`src/rtl/uart_pkg.sv`:
```
// Shared types and constants for the UART transmit arbiter and the
// round-robin helpers that other shared-resource blocks reuse.
package uart_pkg;

    typedef enum logic [0:0] {
        IDLE = 1'b0,
        LOCK = 1'b1
    } arb_state_t;

    localparam int DATA_W_DEFAULT = 8;
    localparam int N_REQ_MAX      = 8;

    // Increment a requester index and wrap it back to zero at n.
    function automatic int unsigned rr_next(input int unsigned idx, input int unsigned n);
        if (idx + 32'd1 >= n) begin
            return 32'd0;
        end else begin
            return idx + 32'd1;
        end
    endfunction

endpackage

```
`src/rtl/rr_pick.sv`:
```
// Combinational round-robin picker: finds the first set request bit at or
// after ptr, wrapping modulo N. Reusable by any shared-resource arbiter.
module rr_pick #(
    parameter int N = 4
) (
    input  logic [N-1:0]         req,
    input  logic [$clog2(N)-1:0] ptr,
    output logic [$clog2(N)-1:0] idx,
    output logic                 any
);

    localparam int IDX_W = $clog2(N);

    int pos;

    // Scan from farthest to nearest so the request closest to ptr is written last and wins.
    always_comb begin
        idx = '0;
        pos = 0;
        any = |req;
        for (int k = N - 1; k >= 0; k--) begin
            pos = (int'(ptr) + k) % N;
            idx = req[IDX_W'(pos)] ? IDX_W'(pos) : idx;
        end
    end

endmodule

```
`src/rtl/uart_tx_arbiter.sv`:
```
// Round-robin arbiter in front of the single UART transmitter. A grant is
// held for a whole message (or up to MAX_BURST bytes) so messages from
// different producers never interleave; the byte path to the transmitter
// is registered.
module uart_tx_arbiter
    import uart_pkg::*;
#(
    parameter int N_REQ     = 4,
    parameter int DATA_W    = DATA_W_DEFAULT,
    parameter int MAX_BURST = 16
) (
    input  logic                      clk,
    input  logic                      rst,
    input  logic [N_REQ-1:0]          req_valid,
    input  logic [N_REQ*DATA_W-1:0]   req_data,
    input  logic [N_REQ-1:0]          req_last,
    output logic [N_REQ-1:0]          req_ready,
    output logic                      tx_valid,
    output logic [DATA_W-1:0]         tx_data,
    input  logic                      tx_ready,
    output logic [$clog2(N_REQ)-1:0]  grant_id,
    output logic                      busy
);

    localparam int PTR_W = $clog2(N_REQ);
    localparam int BC_W  = $clog2(MAX_BURST + 1);
    localparam logic [BC_W-1:0] BURST_CAP = BC_W'(MAX_BURST);

    arb_state_t         state_q, state_d;
    logic [PTR_W-1:0]   rr_ptr_q, rr_ptr_d;
    logic [PTR_W-1:0]   grant_q, grant_d;
    logic [BC_W-1:0]    burst_cnt_q, burst_cnt_d;
    logic               tx_valid_q, tx_valid_d;
    logic [DATA_W-1:0]  tx_data_q, tx_data_d;

    logic [PTR_W-1:0]   pick_idx_s;
    logic               pick_any_s;
    logic               slot_free_s;
    logic               accept_s;
    logic               msg_end_s;
    logic [BC_W-1:0]    burst_inc_s;
    logic [DATA_W-1:0]  sel_data_s;

    rr_pick #(.N(N_REQ)) u_pick (
        .req (req_valid),
        .ptr (rr_ptr_q),
        .idx (pick_idx_s),
        .any (pick_any_s)
    );

    // Granted-requester mux and handshake decode; the output slot is free when empty or draining.
    always_comb begin
        sel_data_s  = req_data[int'(grant_q) * DATA_W +: DATA_W];
        slot_free_s = !tx_valid_q || tx_ready;
        accept_s    = (state_q == LOCK) && req_valid[grant_q] && slot_free_s;
        burst_inc_s = burst_cnt_q + BC_W'(1);
        msg_end_s   = req_last[grant_q] || (burst_inc_s == BURST_CAP);
    end

    // State register.
    always_ff @(posedge clk or posedge rst) begin
        if (rst) begin
            state_q <= IDLE;
        end else begin
            state_q <= state_d;
        end
    end

    // Next state: grab on any request, release on last byte or burst cap.
    always_comb begin
        state_d = state_q;
        case (state_q)
            IDLE: begin
                if (pick_any_s) begin
                    state_d = LOCK;
                end else begin
                    state_d = IDLE;
                end
            end
            LOCK: begin
                if (accept_s && msg_end_s) begin
                    state_d = IDLE;
                end else begin
                    state_d = LOCK;
                end
            end
            default: state_d = IDLE;
        endcase
    end

    // FSM outputs: only the granted requester sees ready, and only when the slot can take a byte.
    always_comb begin
        req_ready = '0;
        busy      = (state_q == LOCK);
        if (state_q == LOCK) begin
            req_ready[grant_q] = slot_free_s;
        end else begin
            req_ready = '0;
        end
    end

    // Grant, pointer and burst bookkeeping.
    always_comb begin
        grant_d     = grant_q;
        rr_ptr_d    = rr_ptr_q;
        burst_cnt_d = burst_cnt_q;
        if ((state_q == IDLE) && pick_any_s) begin
            grant_d     = pick_idx_s;
            burst_cnt_d = '0;
        end else if (accept_s) begin
            burst_cnt_d = burst_inc_s;
            if (msg_end_s) begin
                rr_ptr_d = PTR_W'(rr_next(32'(grant_q), unsigned'(N_REQ)));
            end else begin
                rr_ptr_d = rr_ptr_q;
            end
        end else begin
            burst_cnt_d = burst_cnt_q;
        end
    end

    // Output register: load on accept (replacing a draining byte), clear once drained.
    always_comb begin
        tx_valid_d = tx_valid_q;
        tx_data_d  = tx_data_q;
        if (accept_s) begin
            tx_valid_d = 1'b1;
            tx_data_d  = sel_data_s;
        end else if (tx_valid_q && tx_ready) begin
            tx_valid_d = 1'b0;
            tx_data_d  = '0;
        end else begin
            tx_valid_d = tx_valid_q;
        end
    end

    // Datapath registers.
    always_ff @(posedge clk or posedge rst) begin
        if (rst) begin
            rr_ptr_q    <= '0;
            grant_q     <= '0;
            burst_cnt_q <= '0;
            tx_valid_q  <= 1'b0;
            tx_data_q   <= '0;
        end else begin
            rr_ptr_q    <= rr_ptr_d;
            grant_q     <= grant_d;
            burst_cnt_q <= burst_cnt_d;
            tx_valid_q  <= tx_valid_d;
            tx_data_q   <= tx_data_d;
        end
    end

    assign tx_valid = tx_valid_q;
    assign tx_data  = tx_data_q;
    assign grant_id = grant_q;

endmodule

```
`config.mk`:
```
export PLATFORM = ihp-sg13g2
export DESIGN_NAME = uart_tx_arbiter
export DESIGN_NICKNAME = d
export VERILOG_FILES = /design/src/rtl/uart_pkg.sv /design/src/rtl/rr_pick.sv /design/src/rtl/uart_tx_arbiter.sv
export SDC_FILE = /design/constraint.sdc
export NUM_CORES = 1
export LEC_CHECK = 0
export BUFFER_PORTS_ARGS = -buffer_cell sg13g2_buf_2
export CORE_UTILIZATION = 44
export CTS_CLUSTER_DIAMETER = 30
export DETAILED_ROUTE_END_ITERATION = 8
export PLACE_DENSITY = 0.77
export SLEW_MARGIN = 20
export SYNTH_ARGS = -nofsm -noshare
export SYNTH_HDL_FRONTEND = slang
export SYNTH_SLANG_ARGS = --single-unit
```
`constraint.sdc`:
```
create_clock -name clk -period 1.1 [get_ports clk]
set_clock_uncertainty 0.1 [all_clocks]
set_input_delay 0.22 -clock clk [delete_from_list [all_inputs] [get_ports clk]]
set_output_delay 0.22 -clock clk [all_outputs]
set_load 0.02 [all_outputs]
```
Yosys cells after proc, flatten, opt, wreduce, memory -nomap -nowiden

Cells that the tools add are included.
W data, S select, Z words.

Flip-flop bits (word level): 19
Input bits: 43
Output and inout bits: 16
Word-level logic and storage cells: 69

Add/subtract/negate cells: 5
Magnitude comparators: 7
Equal/unequal tests: 1
Shifts and indexed selects: 1
Multiplexer cells: 33
Bitwise logic cells: 3
Reduce and logical (&&, ||, !) cells: 13

Operators with widths:

| cell                  | count |
|---|---|
| $shiftx A32 B6 Y8     | 1 |
| $lt A2 B4 Y1 const B  | 4 |
| $mux W8               | 2 |
| $mux W1               | 15 |
| $bmux W1 S2           | 6 |
| $mux W2               | 5 |
| $mux W5               | 2 |
| $logic_and A1 B1 Y1   | 6 |
| $add A5 B1 Y5 const B | 1 |
| $eq A5 B5 Y1 const B  | 1 |
| $add A2 B2 Y2 const B | 2 |
| $and A4 B4 Y4         | 1 |
| $mux W4               | 1 |
| $reduce_bool A2 Y1    | 2 |
| $reduce_or A4 Y1      | 1 |
| $add A2 B1 Y3 const B | 1 |
| $ge A3 B3 Y1 const B  | 1 |
| $lt A2 B3 Y1 const B  | 1 |
| $reduce_and A3 Y1     | 1 |
| $add A2 B1 Y2 const B | 1 |
| $demux W1 S2          | 1 |
| $ge A2 B1 Y1 const B  | 1 |
| $logic_or A1 B1 Y1    | 2 |
| $not A1 Y1            | 2 |
| 2 further kinds       | 2 |

Depth between registers and ports, before layout

Gate-level depths: netlist of the first run.

Word-level depth: 8
Depth in mapped cells: 7
Mapped depth without buffers: 4

Modules after synthesis

From an unflattened synthesis of the first run, not the netlist that was laid out.

Cell total of the unflattened synthesis: 121
Area, all modules: 2180.9 um^2

Modules (own cells, without submodules):

| module          | times used | cells each | area each (um^2) | sequential area each (um^2) |
|---|---|---|---|---|
| uart_tx_arbiter | 1          | 107        | 2048.5           | 930.8 |
| rr_pick         | 1          | 14         | 132.5            | 0.0 |

Worst setup path before layout of the first run

No wires, ideal clock.

Path kind: register to register
Start point: reg grant_q[0], in the netlist grant_id[0]
End point: reg rr_ptr_q[1]
Library setup time: 0.122 ns
Arrival time: 0.979 ns
Required time: 0.878 ns
Setup slack: -0.101 ns
Stages on the path, launching flop included: 7
Buffers on the path: 2
Period minus slack after synthesis: 1.201 ns
Path through: dfrbpq_1 buf_16 mux4_1 nand3_1 buf_4 a21oi_2 mux2_1

Longest elaborated chain between the ends: 5
Elaborated cells on any way between the ends: 11
Those cells by class: 1 x add/sub; 1 x order compare; 5 x mux; 4 x reduce/logical

Ends and longest elaborated chain:

| what                                                                  | line                   | text |
|---|---|---|
| start, declared                                                       | uart_tx_arbiter.sv:31  | `logic [PTR_W-1:0] grant_q, grant_d;` |
| start signal, assigned                                                | uart_tx_arbiter.sv:147 | `grant_q <= grant_d;` |
| parallel branches: the longest is 5 deep, another holds $add A2 B1 Y3 | n/a                    |  |
| end signal, assigned                                                  | uart_tx_arbiter.sv:146 | `rr_ptr_q <= rr_ptr_d;` |
| end, declared                                                         | uart_tx_arbiter.sv:30  | `logic [PTR_W-1:0] rr_ptr_q, rr_ptr_d;` |

Several ways; the timed one is not identified. The select of a mux whose other input is x is not followed.
A chain may end at the register's enable or synchronous reset.

Worst setup path after layout of the first run

Same ends and word-level chain as after synthesis.

==> flow_summary.toml, run 1 <==
[final_layout]
regArea_sq_um = 936
drive_gt1_frac = 0.444
instances_no_fill = 207
final_cell_mix = "buf_2 (65), buf_1 (18), dfrbpq_1 (16)"
syn2layout_area_growth_pct = 43.9
nets = 249
multi_input_area_sq_um = 1050
mostFrequentLayoutCell = "buf_2"
finish.instance_area_sq_um = 3120
antennaDiodeCount = 0
n_fill_cell = 238

[die]
tap_cells = 0
coreArea_sq_um = 4740
io_pins = 59
die_area_sq_um = 11100
die_height_um = 105
initial_core_util = 0.458
num_rows = 18
die_w_um = 105

[clocking]
cts_hold_buf = 0
numCtsBuffers = 5
htreeDepth = 2
cts_root_buffer = "buf_4"
cts_buffer_depth = 2
cts_sinks = 19
clkLatencyLatePin_ns = 0.19
cts_tree = "done"
clk_pin_slew_worst_paths_ns = 0.04

[synthesis]
yosysTopAreaCell = "dfrbpq_1"
syn_nets = 157
yosysWarnings = 1
netlist.area_leader.share = 0.429
synth.area.top_cells = "dfrbpq_1 (43%), mux4_1 (18%), o21ai_1 (6.3%)"
synthCells = 114
yosys.area_share.xor_xnor = 0.0134
ys_ff_latch = 19
ys_types = 24
synth-seq-area-share = 0.429
synth.area.mux_share = 0.209
syn_area_sq_um = 2170
synth-compound-area-share = 0.104
synth_comb_area_leader = "multiplexers"
synth_area_per_cell_sq_um = 19.0
synth_simple_gate_area_share = 0.148

[power_and_ir_drop]
p_sw_frac = 0.317
power.density_nw_per_um2 = 1280
p_leak_nw = 126
vdd_ir_drop_max_uv = 12400
power_frac_seq = 0.379
p_clk_frac = 0.087
p_sw_mw = 1.27
pwr-share-comb = 0.534
intPower_mw = 2.73

[sta]
timing.final.ws_setup_ns = -0.0682
slew_violations = 0
fmax_ghz = 0.856
drv_fanout = 0
fin_crit_sh = 1.06
slew_headroom = 0.900
worst_pin_slew_ns = 0.250
finalHoldViolations = 0
fin_tns_setup_ns = -0.409
setup_viol = 15
rsz0062_at_grt = "yes"
min_period_ns = 1.17

[routing]
firstDrtPassIters = 4
drt_iter0_drc = 109
drc = 0
viasPerCell = 6.04
final_antenna_net_count = 0
wire_per_inst_um = 28.3
vias = 1250
wirelength_um = 5850

[placement]
hpwl_um = 4640
dpl-instance-area_sq_um = 2780
place_inst = 189
gp_congestion = 0.546
port_buffers = 58

[worst_setup_path]
crit_arrival_ns = 1.14
rr_startpoint = "grant_id[0]"
cp_max_fo = 7
crit_start = "grant_id[0]"
required_ns = 1.07
end_kind = "register"
cp-start-kind = "register"
critical_path_class = "register to register"

[run_status]
violations = "negative setup slack"
status = "complete, but fails checks"

[global_route]
grtUsageTotal = 0.0742
grt_pass1_wl_um = 8640
antenna_found_initial = 0
grt_pass1_vias = 1238
grt.overflow.total = 0
grt_max_degree = 9

[hold_path]
hold_path_class = "primary input to register"
worstHoldStart = "tx_ready"

[run]
cap_viol_max_count = 0
-- state kept, by name, indices dropped and copies added (netlist names) --
| name | count |
|---|---|
| tx_data | 8 |
| burst_cnt_q | 5 |
| grant_id | 2 |
| rr_ptr_q | 2 |
| busy | 1 |
| tx_valid | 1 |
-- cell type report --
class / instances / share of cell area
multi-input cells: 74 / 0.337
clock buffers: 7 / 0.0279
clock inverters: 1 / 0.00174
flip-flops and latches: 19 / 0.300
repair buffers: 92 / 0.304
inverters: 14 / 0.0291
-- layer usage --
layer | vias up | GRT usage | wire, um
Metal1 | 619 | - | -
Metal2 | 593 | 0.228 | 3700
Metal3 | 38 | 0.0878 | 1960
Metal4 | 0 | 0 | 186
Metal5 | - | 0 | 0
-- power groups by stage --
stage | clock (mW) | sequential (mW) | combinational, mW
6_report | 0.349 | 1.52 | 2.14
5_1_grt | 0.385 | 1.54 | 2.28
4_1_cts | 0.354 | 1.51 | 1.98
3_5_place_dp | 0 | 1.51 | 1.71
3_3_place_gp | 0 | 1.49 | 1.63
2_1_floorplan | 0 | 1.58 | 1.21
-- worst paths after layout --
kind	to	slack [ns]	depth (start not counted)
hold / removal	tx_valid	0.18	3
setup / recovery	rr_ptr_q[1]	-0.07	5
setup reg to reg	rr_ptr_q[1]	-0.07	5
min in group asynchronous	tx_valid	0.25	2
hold reg to reg	tx_data[1]	0.19	2
max in group asynchronous	burst_cnt_q[1]	0.43	3
-- synthesized netlist by cell type --
cell type and number:
buf_8 2, o21ai_1 15, xnor2_1 1, a21oi_2 1
buf_4 1, nand4_1 1, nand3_1 11, nor2_1 6
or2_1 2, dfrbpq_1 19, mux4_1 10, nand2b_1 2
nor3_1 2, mux2_1 4, inv_1 14, buf_2 3
or3_1 4, xor2_1 1, a21oi_1 5, a221oi_1 2
nand2b_2 1, buf_16 1, nor4_1 1, nand2_1 5
-- stage by stage --
| stage | worst slack, ns | hold slack, ns | total power [mW] | utilization |
|---|---|---|---|---|
| finish | -0.0682 | 0.181 | 4.00 | 0.659 |
| CTS | -0.0458 | 0.174 | 3.84 | 0.642 |
| global route | -0.0949 | 0.189 | 4.20 | 0.659 |
| floorplan | -0.0555 | 0.194 | 2.79 | - |
| detailed placement | -0.0975 | 0.182 | 3.22 | 0.587 |
| global placement | -0.0530 | 0.175 | 3.12 | 0.587 |
-- logic make-up (layout without fill, tap and decap cells) --
logic type | count (synthesis) | count (layout)
AND/OR/NAND/NOR | 35 | 35
AO/OA/AOI/OAI | 23 | 23
buffers and inverters | 21 | 114
flip-flops | 19 | 19
multiplexers | 14 | 14
XOR/XNOR | 2 | 2
-- repair_timing --
| action | in CTS | in global routing |
|---|---|---|
| pin swaps | 7 | 8 |
| resized for setup | 17 | 11 |
| setup buffers | 7 | 3 |
| cloned | 0 | 0 |
| endpoints found under the setup margin | 16 | 21 |
-- worst max-delay path: stages, from the launching register on --
cell and delay [ns]:
dfrbpq_2 0.21, mux4_1 0.21, nand3_1 0.12, buf_4 0.13, a21oi_2 0.10, mux2_1 0.18
Note: power is estimated with default switching activity, not from simulation.
==> inputs of run 2 (changes only) <==
--- a/config.mk
+++ b/config.mk
@@ -5,11 +5,13 @@
 export SDC_FILE = /design/constraint.sdc
 export NUM_CORES = 1
 export LEC_CHECK = 0
+export ABC_AREA = 1
 export BUFFER_PORTS_ARGS = -buffer_cell sg13g2_buf_2
-export CORE_UTILIZATION = 44
+export CORE_UTILIZATION = 45
 export CTS_CLUSTER_DIAMETER = 30
 export DETAILED_ROUTE_END_ITERATION = 8
-export PLACE_DENSITY = 0.77
+export PLACE_DENSITY = 0.78
+export SKIP_CTS_REPAIR_TIMING = 1
 export SLEW_MARGIN = 20
 export SYNTH_ARGS = -nofsm -noshare
 export SYNTH_HDL_FRONTEND = slang
==> run 2 against run 1 <==
Utilization up 3.1 points; sequential share of layout area down 1.7 points; synthesized area up 4.8%; worst setup slack worse by 0.00057 ns; the flow still finishes with violations (negative setup slack); wire length up 0.41%; critical path type is now register to primary output; combinational power about the same; non-clock buffer count up 4; synthesized cell count up 54%; largest cell class unchanged.
==> flow_summary.toml, run 2 <==
[placement]
dp_slack_ns = -0.0241
place_inst = 257
gp_congestion = 0.441
port_buffers = 58
hpwl_um = 4650

[synthesis]
ys_types = 20
synth_area_per_cell_sq_um = 12.9
ys_ff_latch = 19
synthCells = 176
syn_nets = 219
synth_common_cells = "nand2_1 (65), a22oi_1 (20), dfrbpq_1 (19)"
yosysWarnings = 1
yosysMostFrequentCell = "nand2_1"
synth-seq-area-share = 0.410
synth.area.top_cells = "dfrbpq_1 (41%), nand2_1 (21%), a22oi_1 (9.5%)"
netlist.area_leader.share = 0.410
synth_ff_type = "dfrbpq_1"
syn_area_sq_um = 2270
yosysTopAreaCell = "dfrbpq_1"

[sta]
setup_viol = 5
slew_violations = 0
slew_headroom = 0.929
fin_crit_sh = 1.06
fin_tns_setup_ns = -0.194
drv_fanout = 0
worst_pin_slew_ns = 0.179
timing.final.ws_setup_ns = -0.0688
fmax_ghz = 0.856
rsz0062_at_grt = "yes"
min_period_ns = 1.17
finalHoldViolations = 0

[final_layout]
mostFrequentLayoutCell = "buf_2"
regArea_sq_um = 938
drive_gt1_frac = 0.375
n_fill_cell = 235
final_cell_mix = "buf_2 (64), nand2_1 (60), buf_1 (24)"
nets = 317
antennaDiodeCount = 0
instances_no_fill = 275
syn2layout_area_growth_pct = 45.7
multi_input_area_sq_um = 1230
largest_reg_flops = 8

[die]
die_w_um = 106
io_pins = 59
coreArea_sq_um = 4800
initial_core_util = 0.474
num_rows = 18
die_area_sq_um = 11300
die_height_um = 106
tap_cells = 0

[hold_path]
hold_end = "tx_valid"
whs_path_depth = 2
hold_path_class = "primary input to register"
worstHoldStart = "tx_ready"

[routing]
wire_per_inst_um = 21.4
firstDrtPassIters = 4
vias = 1489
drc = 0
drt_iter0_drc = 83
viasPerCell = 5.41
final_antenna_net_count = 0
wirelength_um = 5880

[global_route]
grt_pass1_vias = 1450
antenna_found_initial = 0
grtUsageTotal = 0.0667
grt_max_degree = 9
grt_pass1_wl_um = 8460
grt.overflow.total = 0

[worst_setup_path]
crit_start = "grant_id[1]"
reg2regPathDepth = 9
r2r_setup_slack_ns = -0.02
cp_max_fo = 5
cp-start-kind = "register"
critical_path_class = "register to primary output"
required_ns = 0.78
crit_arrival_ns = 0.85
rr_startpoint = "tx_valid"
end_kind = "primary output"
r2r-end = "tx_data[6]"

[power_and_ir_drop]
p_leak_nw = 118
power.density_nw_per_um2 = 1180
vdd_ir_drop_max_uv = 14100

[clocking]
cts_buffer_depth = 2
cts_tree = "done"
htreeDepth = 2
numCtsBuffers = 5
clkLatencyLatePin_ns = 0.18
clk_pin_slew_worst_paths_ns = 0.04
cts_sinks = 19
cts_root_buffer = "buf_4"

[run_status]
status = "complete, but fails checks"
violations = "negative setup slack"

[run]
cap_viol_max_count = 0
## run 2: cell types whose count changed after synthesis, sizes merged, moves of 3 or more
cell,previous run,this run
nand2,5,67
a22oi,0,20
mux4,10,0
nor2,6,15
o21ai,15,7
nor2b,0,6
mux2,4,0
nand3,11,7
or3,4,0
a21oi,6,9
## run 2: through the flow
stage                      util  total power, mW  area [sq um]  hold slack, ns
final                     0.690             3.92          3310           0.107
after global routing      0.690             4.19          3310          0.0986
after CTS                 0.638             3.47          3060           0.108
after detailed placement  0.618             3.11          2970           0.178
after global placement    0.618             3.08          2970           0.177
after floorplan               -             2.52          2280           0.174
## run 2: area by class of cell
| class | count | area share |
|---|---|---|
| clock buffers | 7 | 0.0263 |
| inverters | 14 | 0.0263 |
| repair buffers | 96 | 0.292 |
| flip-flops and latches | 19 | 0.283 |
| clock inverters | 1 | 0.00164 |
| multi-input cells | 138 | 0.371 |
## run 2: worst max-delay path by stage
stage                   end  slack, ns  depth (start not counted)
2_1_floorplan    tx_data[0]       0.01                          6
3_3_place_gp     tx_data[6]       0.02                          6
3_5_place_dp     tx_data[6]      -0.02                          6
4_1_cts        req_ready[1]      -0.14                          5
5_1_grt        req_ready[0]      -0.13                          4
6_report       req_ready[0]      -0.07                          4
## run 2: per-layer routing
| metal | wire length [um] | part of all wire | global-route usage |
|---|---|---|---|
| Metal3 | 2530 | 0.43 | 0.106 |
| Metal4 | 177 | 0.030 | 0 |
| Metal5 | 0 | 0 | 0 |
| Metal2 | 3170 | 0.54 | 0.167 |
## run 2: logic make-up after synthesis
| group | share of synthesized area |
|---|---|
| XOR/XNOR | 0.0255 |
| AND/OR/NAND/NOR | 0.328 |
| flip-flops | 0.410 |
| AO/OA/AOI/OAI | 0.170 |
| buffers and inverters | 0.0671 |
## run 2: power by group
part / switching (mW) / internal [mW]
registers: 0.128 / 1.31
logic: 1.12 / 1.02
clock network: 0.155 / 0.190
total: 1.40 / 2.51
## run 2: worst max-delay path, stage by stage (launching register included)
cell and delay, ns:
dfrbpq_2 0.21, nor2_1 0.10, buf_2 0.13, nor2b_1 0.12, buf_2 0.11
==> inputs of run 3 (changes only) <==
--- a/config.mk
+++ b/config.mk
@@ -11,6 +11,7 @@
 export CTS_CLUSTER_DIAMETER = 30
 export DETAILED_ROUTE_END_ITERATION = 8
 export PLACE_DENSITY = 0.78
+export RECOVER_POWER = 25
 export SKIP_CTS_REPAIR_TIMING = 1
 export SLEW_MARGIN = 20
 export SYNTH_ARGS = -nofsm -noshare
==> run 3 against run 2 <==
The run still ends with negative setup slack unresolved; cell count unchanged; total power barely moved; wire length about the same; die area is the same; combinational power about the same; maximum frequency decreased by 0.14%; final area barely moved; utilization barely moved; register-to-register slack about the same; global-route usage unchanged; worst hold slack barely moved.
==> flow_summary.toml, run 3 (synthesis results as in run 2) <==
[final_layout]
mostFrequentLayoutCell = "buf_2"
fin_util = 0.690
final_cell_mix = "buf_2 (63), nand2_1 (60), buf_1 (25)"
drive_gt1_frac = 0.371
instances_no_fill = 275
finish.instance_area_sq_um = 3310
n_fill_cell = 236
antennaDiodeCount = 0
syn2layout_area_growth_pct = 45.7
nets = 317
largest_reg_flops = 8

[global_route]
antenna_found_initial = 0
grtUsageTotal = 0.0667
grt_max_degree = 9
grt.overflow.total = 0
grt_pass1_vias = 1450
grt_pass1_wl_um = 8460

[routing]
drt_iter0_drc = 82
dr_wl_metal3_um = 2540
vias = 1494
drc = 0
viasPerCell = 5.43
wl_metal4_um = 183
firstDrtPassIters = 4
final_antenna_net_count = 0
wirelength_um = 5880
wl_metal2_um = 3160
wire_per_inst_um = 21.4

[run_status]
status = "complete, but fails checks"
violations = "negative setup slack"

[die]
tap_cells = 0
coreArea_sq_um = 4800
initial_core_util = 0.474
die_w_um = 106
die_area_sq_um = 11300
io_pins = 59
die_height_um = 106
num_rows = 18

[worst_setup_path]
cp-start-kind = "register"
crit_start = "grant_id[1]"
crit_arrival_ns = 0.85
cp_slowest_cell = "dfrbpq_2"
r2r-end = "tx_data[6]"
r2r_setup_slack_ns = -0.02
reg2regPathDepth = 9
critical_path_class = "register to primary output"
cp_max_fo = 5
rr_startpoint = "tx_valid"
crit_path_cell_trace = "nor2_1, buf_2, nor2b_1, buf_2"
crit_top_cell = "buf_2"
end_kind = "primary output"
endpoint = "req_ready[0]"
required_ns = 0.78
cpPeakStageDelay_ns = 0.21

[placement]
port_buffers = 58
hpwl_um = 4650
place_inst = 257
dpl-instance-area_sq_um = 2970
gp_congestion = 0.441

[sta]
setup_viol = 5
min_period_ns = 1.17
drv_fanout = 0
slew_violations = 0
fin_crit_sh = 1.06
slew_headroom = 0.928
fin_hold_ws_ns = 0.108
finalHoldViolations = 0
fmax_ghz = 0.854
worst_pin_slew_ns = 0.182
rsz0062_at_grt = "yes"
timing.final.ws_setup_ns = -0.0705

[clocking]
cts_buffer_depth = 2
cts_tree = "done"
htreeDepth = 2
cts_sinks = 19
numCtsBuffers = 5
clkLatencyLatePin_ns = 0.18
cts_root_buffer = "buf_4"
clk_pin_slew_worst_paths_ns = 0.04

[power_and_ir_drop]
power.density_nw_per_um2 = 1180
p_total_mw = 3.92
p_leak_nw = 118
vdd_ir_drop_max_uv = 14200

[hold_path]
hold_path_class = "primary input to register"

[run]
cap_viol_max_count = 0
[run 3: cell types whose count changed in the layout (fill, tap and decap cells not counted)]
cell   change
buf_1      +1
buf_2      -1
[run 3: how the worst min path moves through the flow]
stage,end,slack (ns),start,cells past startpoint
2_1_floorplan,burst_cnt_q[4],0.17,burst_cnt_q[4],2
3_3_place_gp,tx_data[1],0.18,tx_data[1],2
3_5_place_dp,tx_data[7],0.18,tx_data[7],2
4_1_cts,tx_valid,0.11,tx_ready,2
5_1_grt,tx_valid,0.1,tx_ready,2
6_report,tx_valid,0.11,tx_ready,2
[run 3: per-stage QoR]
stage | worst slack (ns) | setup TNS (ns)
CTS | -0.138 | -0.540
finish | -0.0705 | -0.196
global route | -0.132 | -1.26
global placement | 0.0196 | 0
detailed placement | -0.0241 | -0.0326
floorplan | 0.0132 | 0
[run 3: power by group]
part / switching [mW] / internal (mW) / total [mW]
clock: 0.155 / 0.190 / 0.346
sequential: 0.128 / 1.31 / 1.44
combinational: 1.12 / 1.02 / 2.14
total: 1.41 / 2.51 / 3.92
[run 3: worst max-delay path, delay by kind of cell (launching register included)]
| family | cells | cell delay, ns |
|---|---|---|
| buf+inv | 2 | 0.24 |
| flops | 1 | 0.21 |
| simple gates | 2 | 0.22 |
[run 3: per-layer routing]
| metal | share of wire | global-route usage | up-vias |
|---|---|---|---|
| Metal5 | 0 | 0 | - |
| Metal2 | 0.54 | 0.167 | 662 |
| Metal3 | 0.43 | 0.106 | 37 |
| Metal1 | - | - | 795 |
| Metal4 | 0.031 | 0 | 0 |
[run 3: layout make-up]
| type | count | area (sq um) | area share |
|---|---|---|---|
| sequential | 19 | 938 | 0.283 |
| clock inverter | 1 | 5.44 | 0.00164 |
| timing repair buffer | 96 | 965 | 0.292 |
| multi-input combinational | 138 | 1230 | 0.371 |
| inverter | 14 | 87.1 | 0.0263 |
| clock buffer | 7 | 87.1 | 0.0263 |
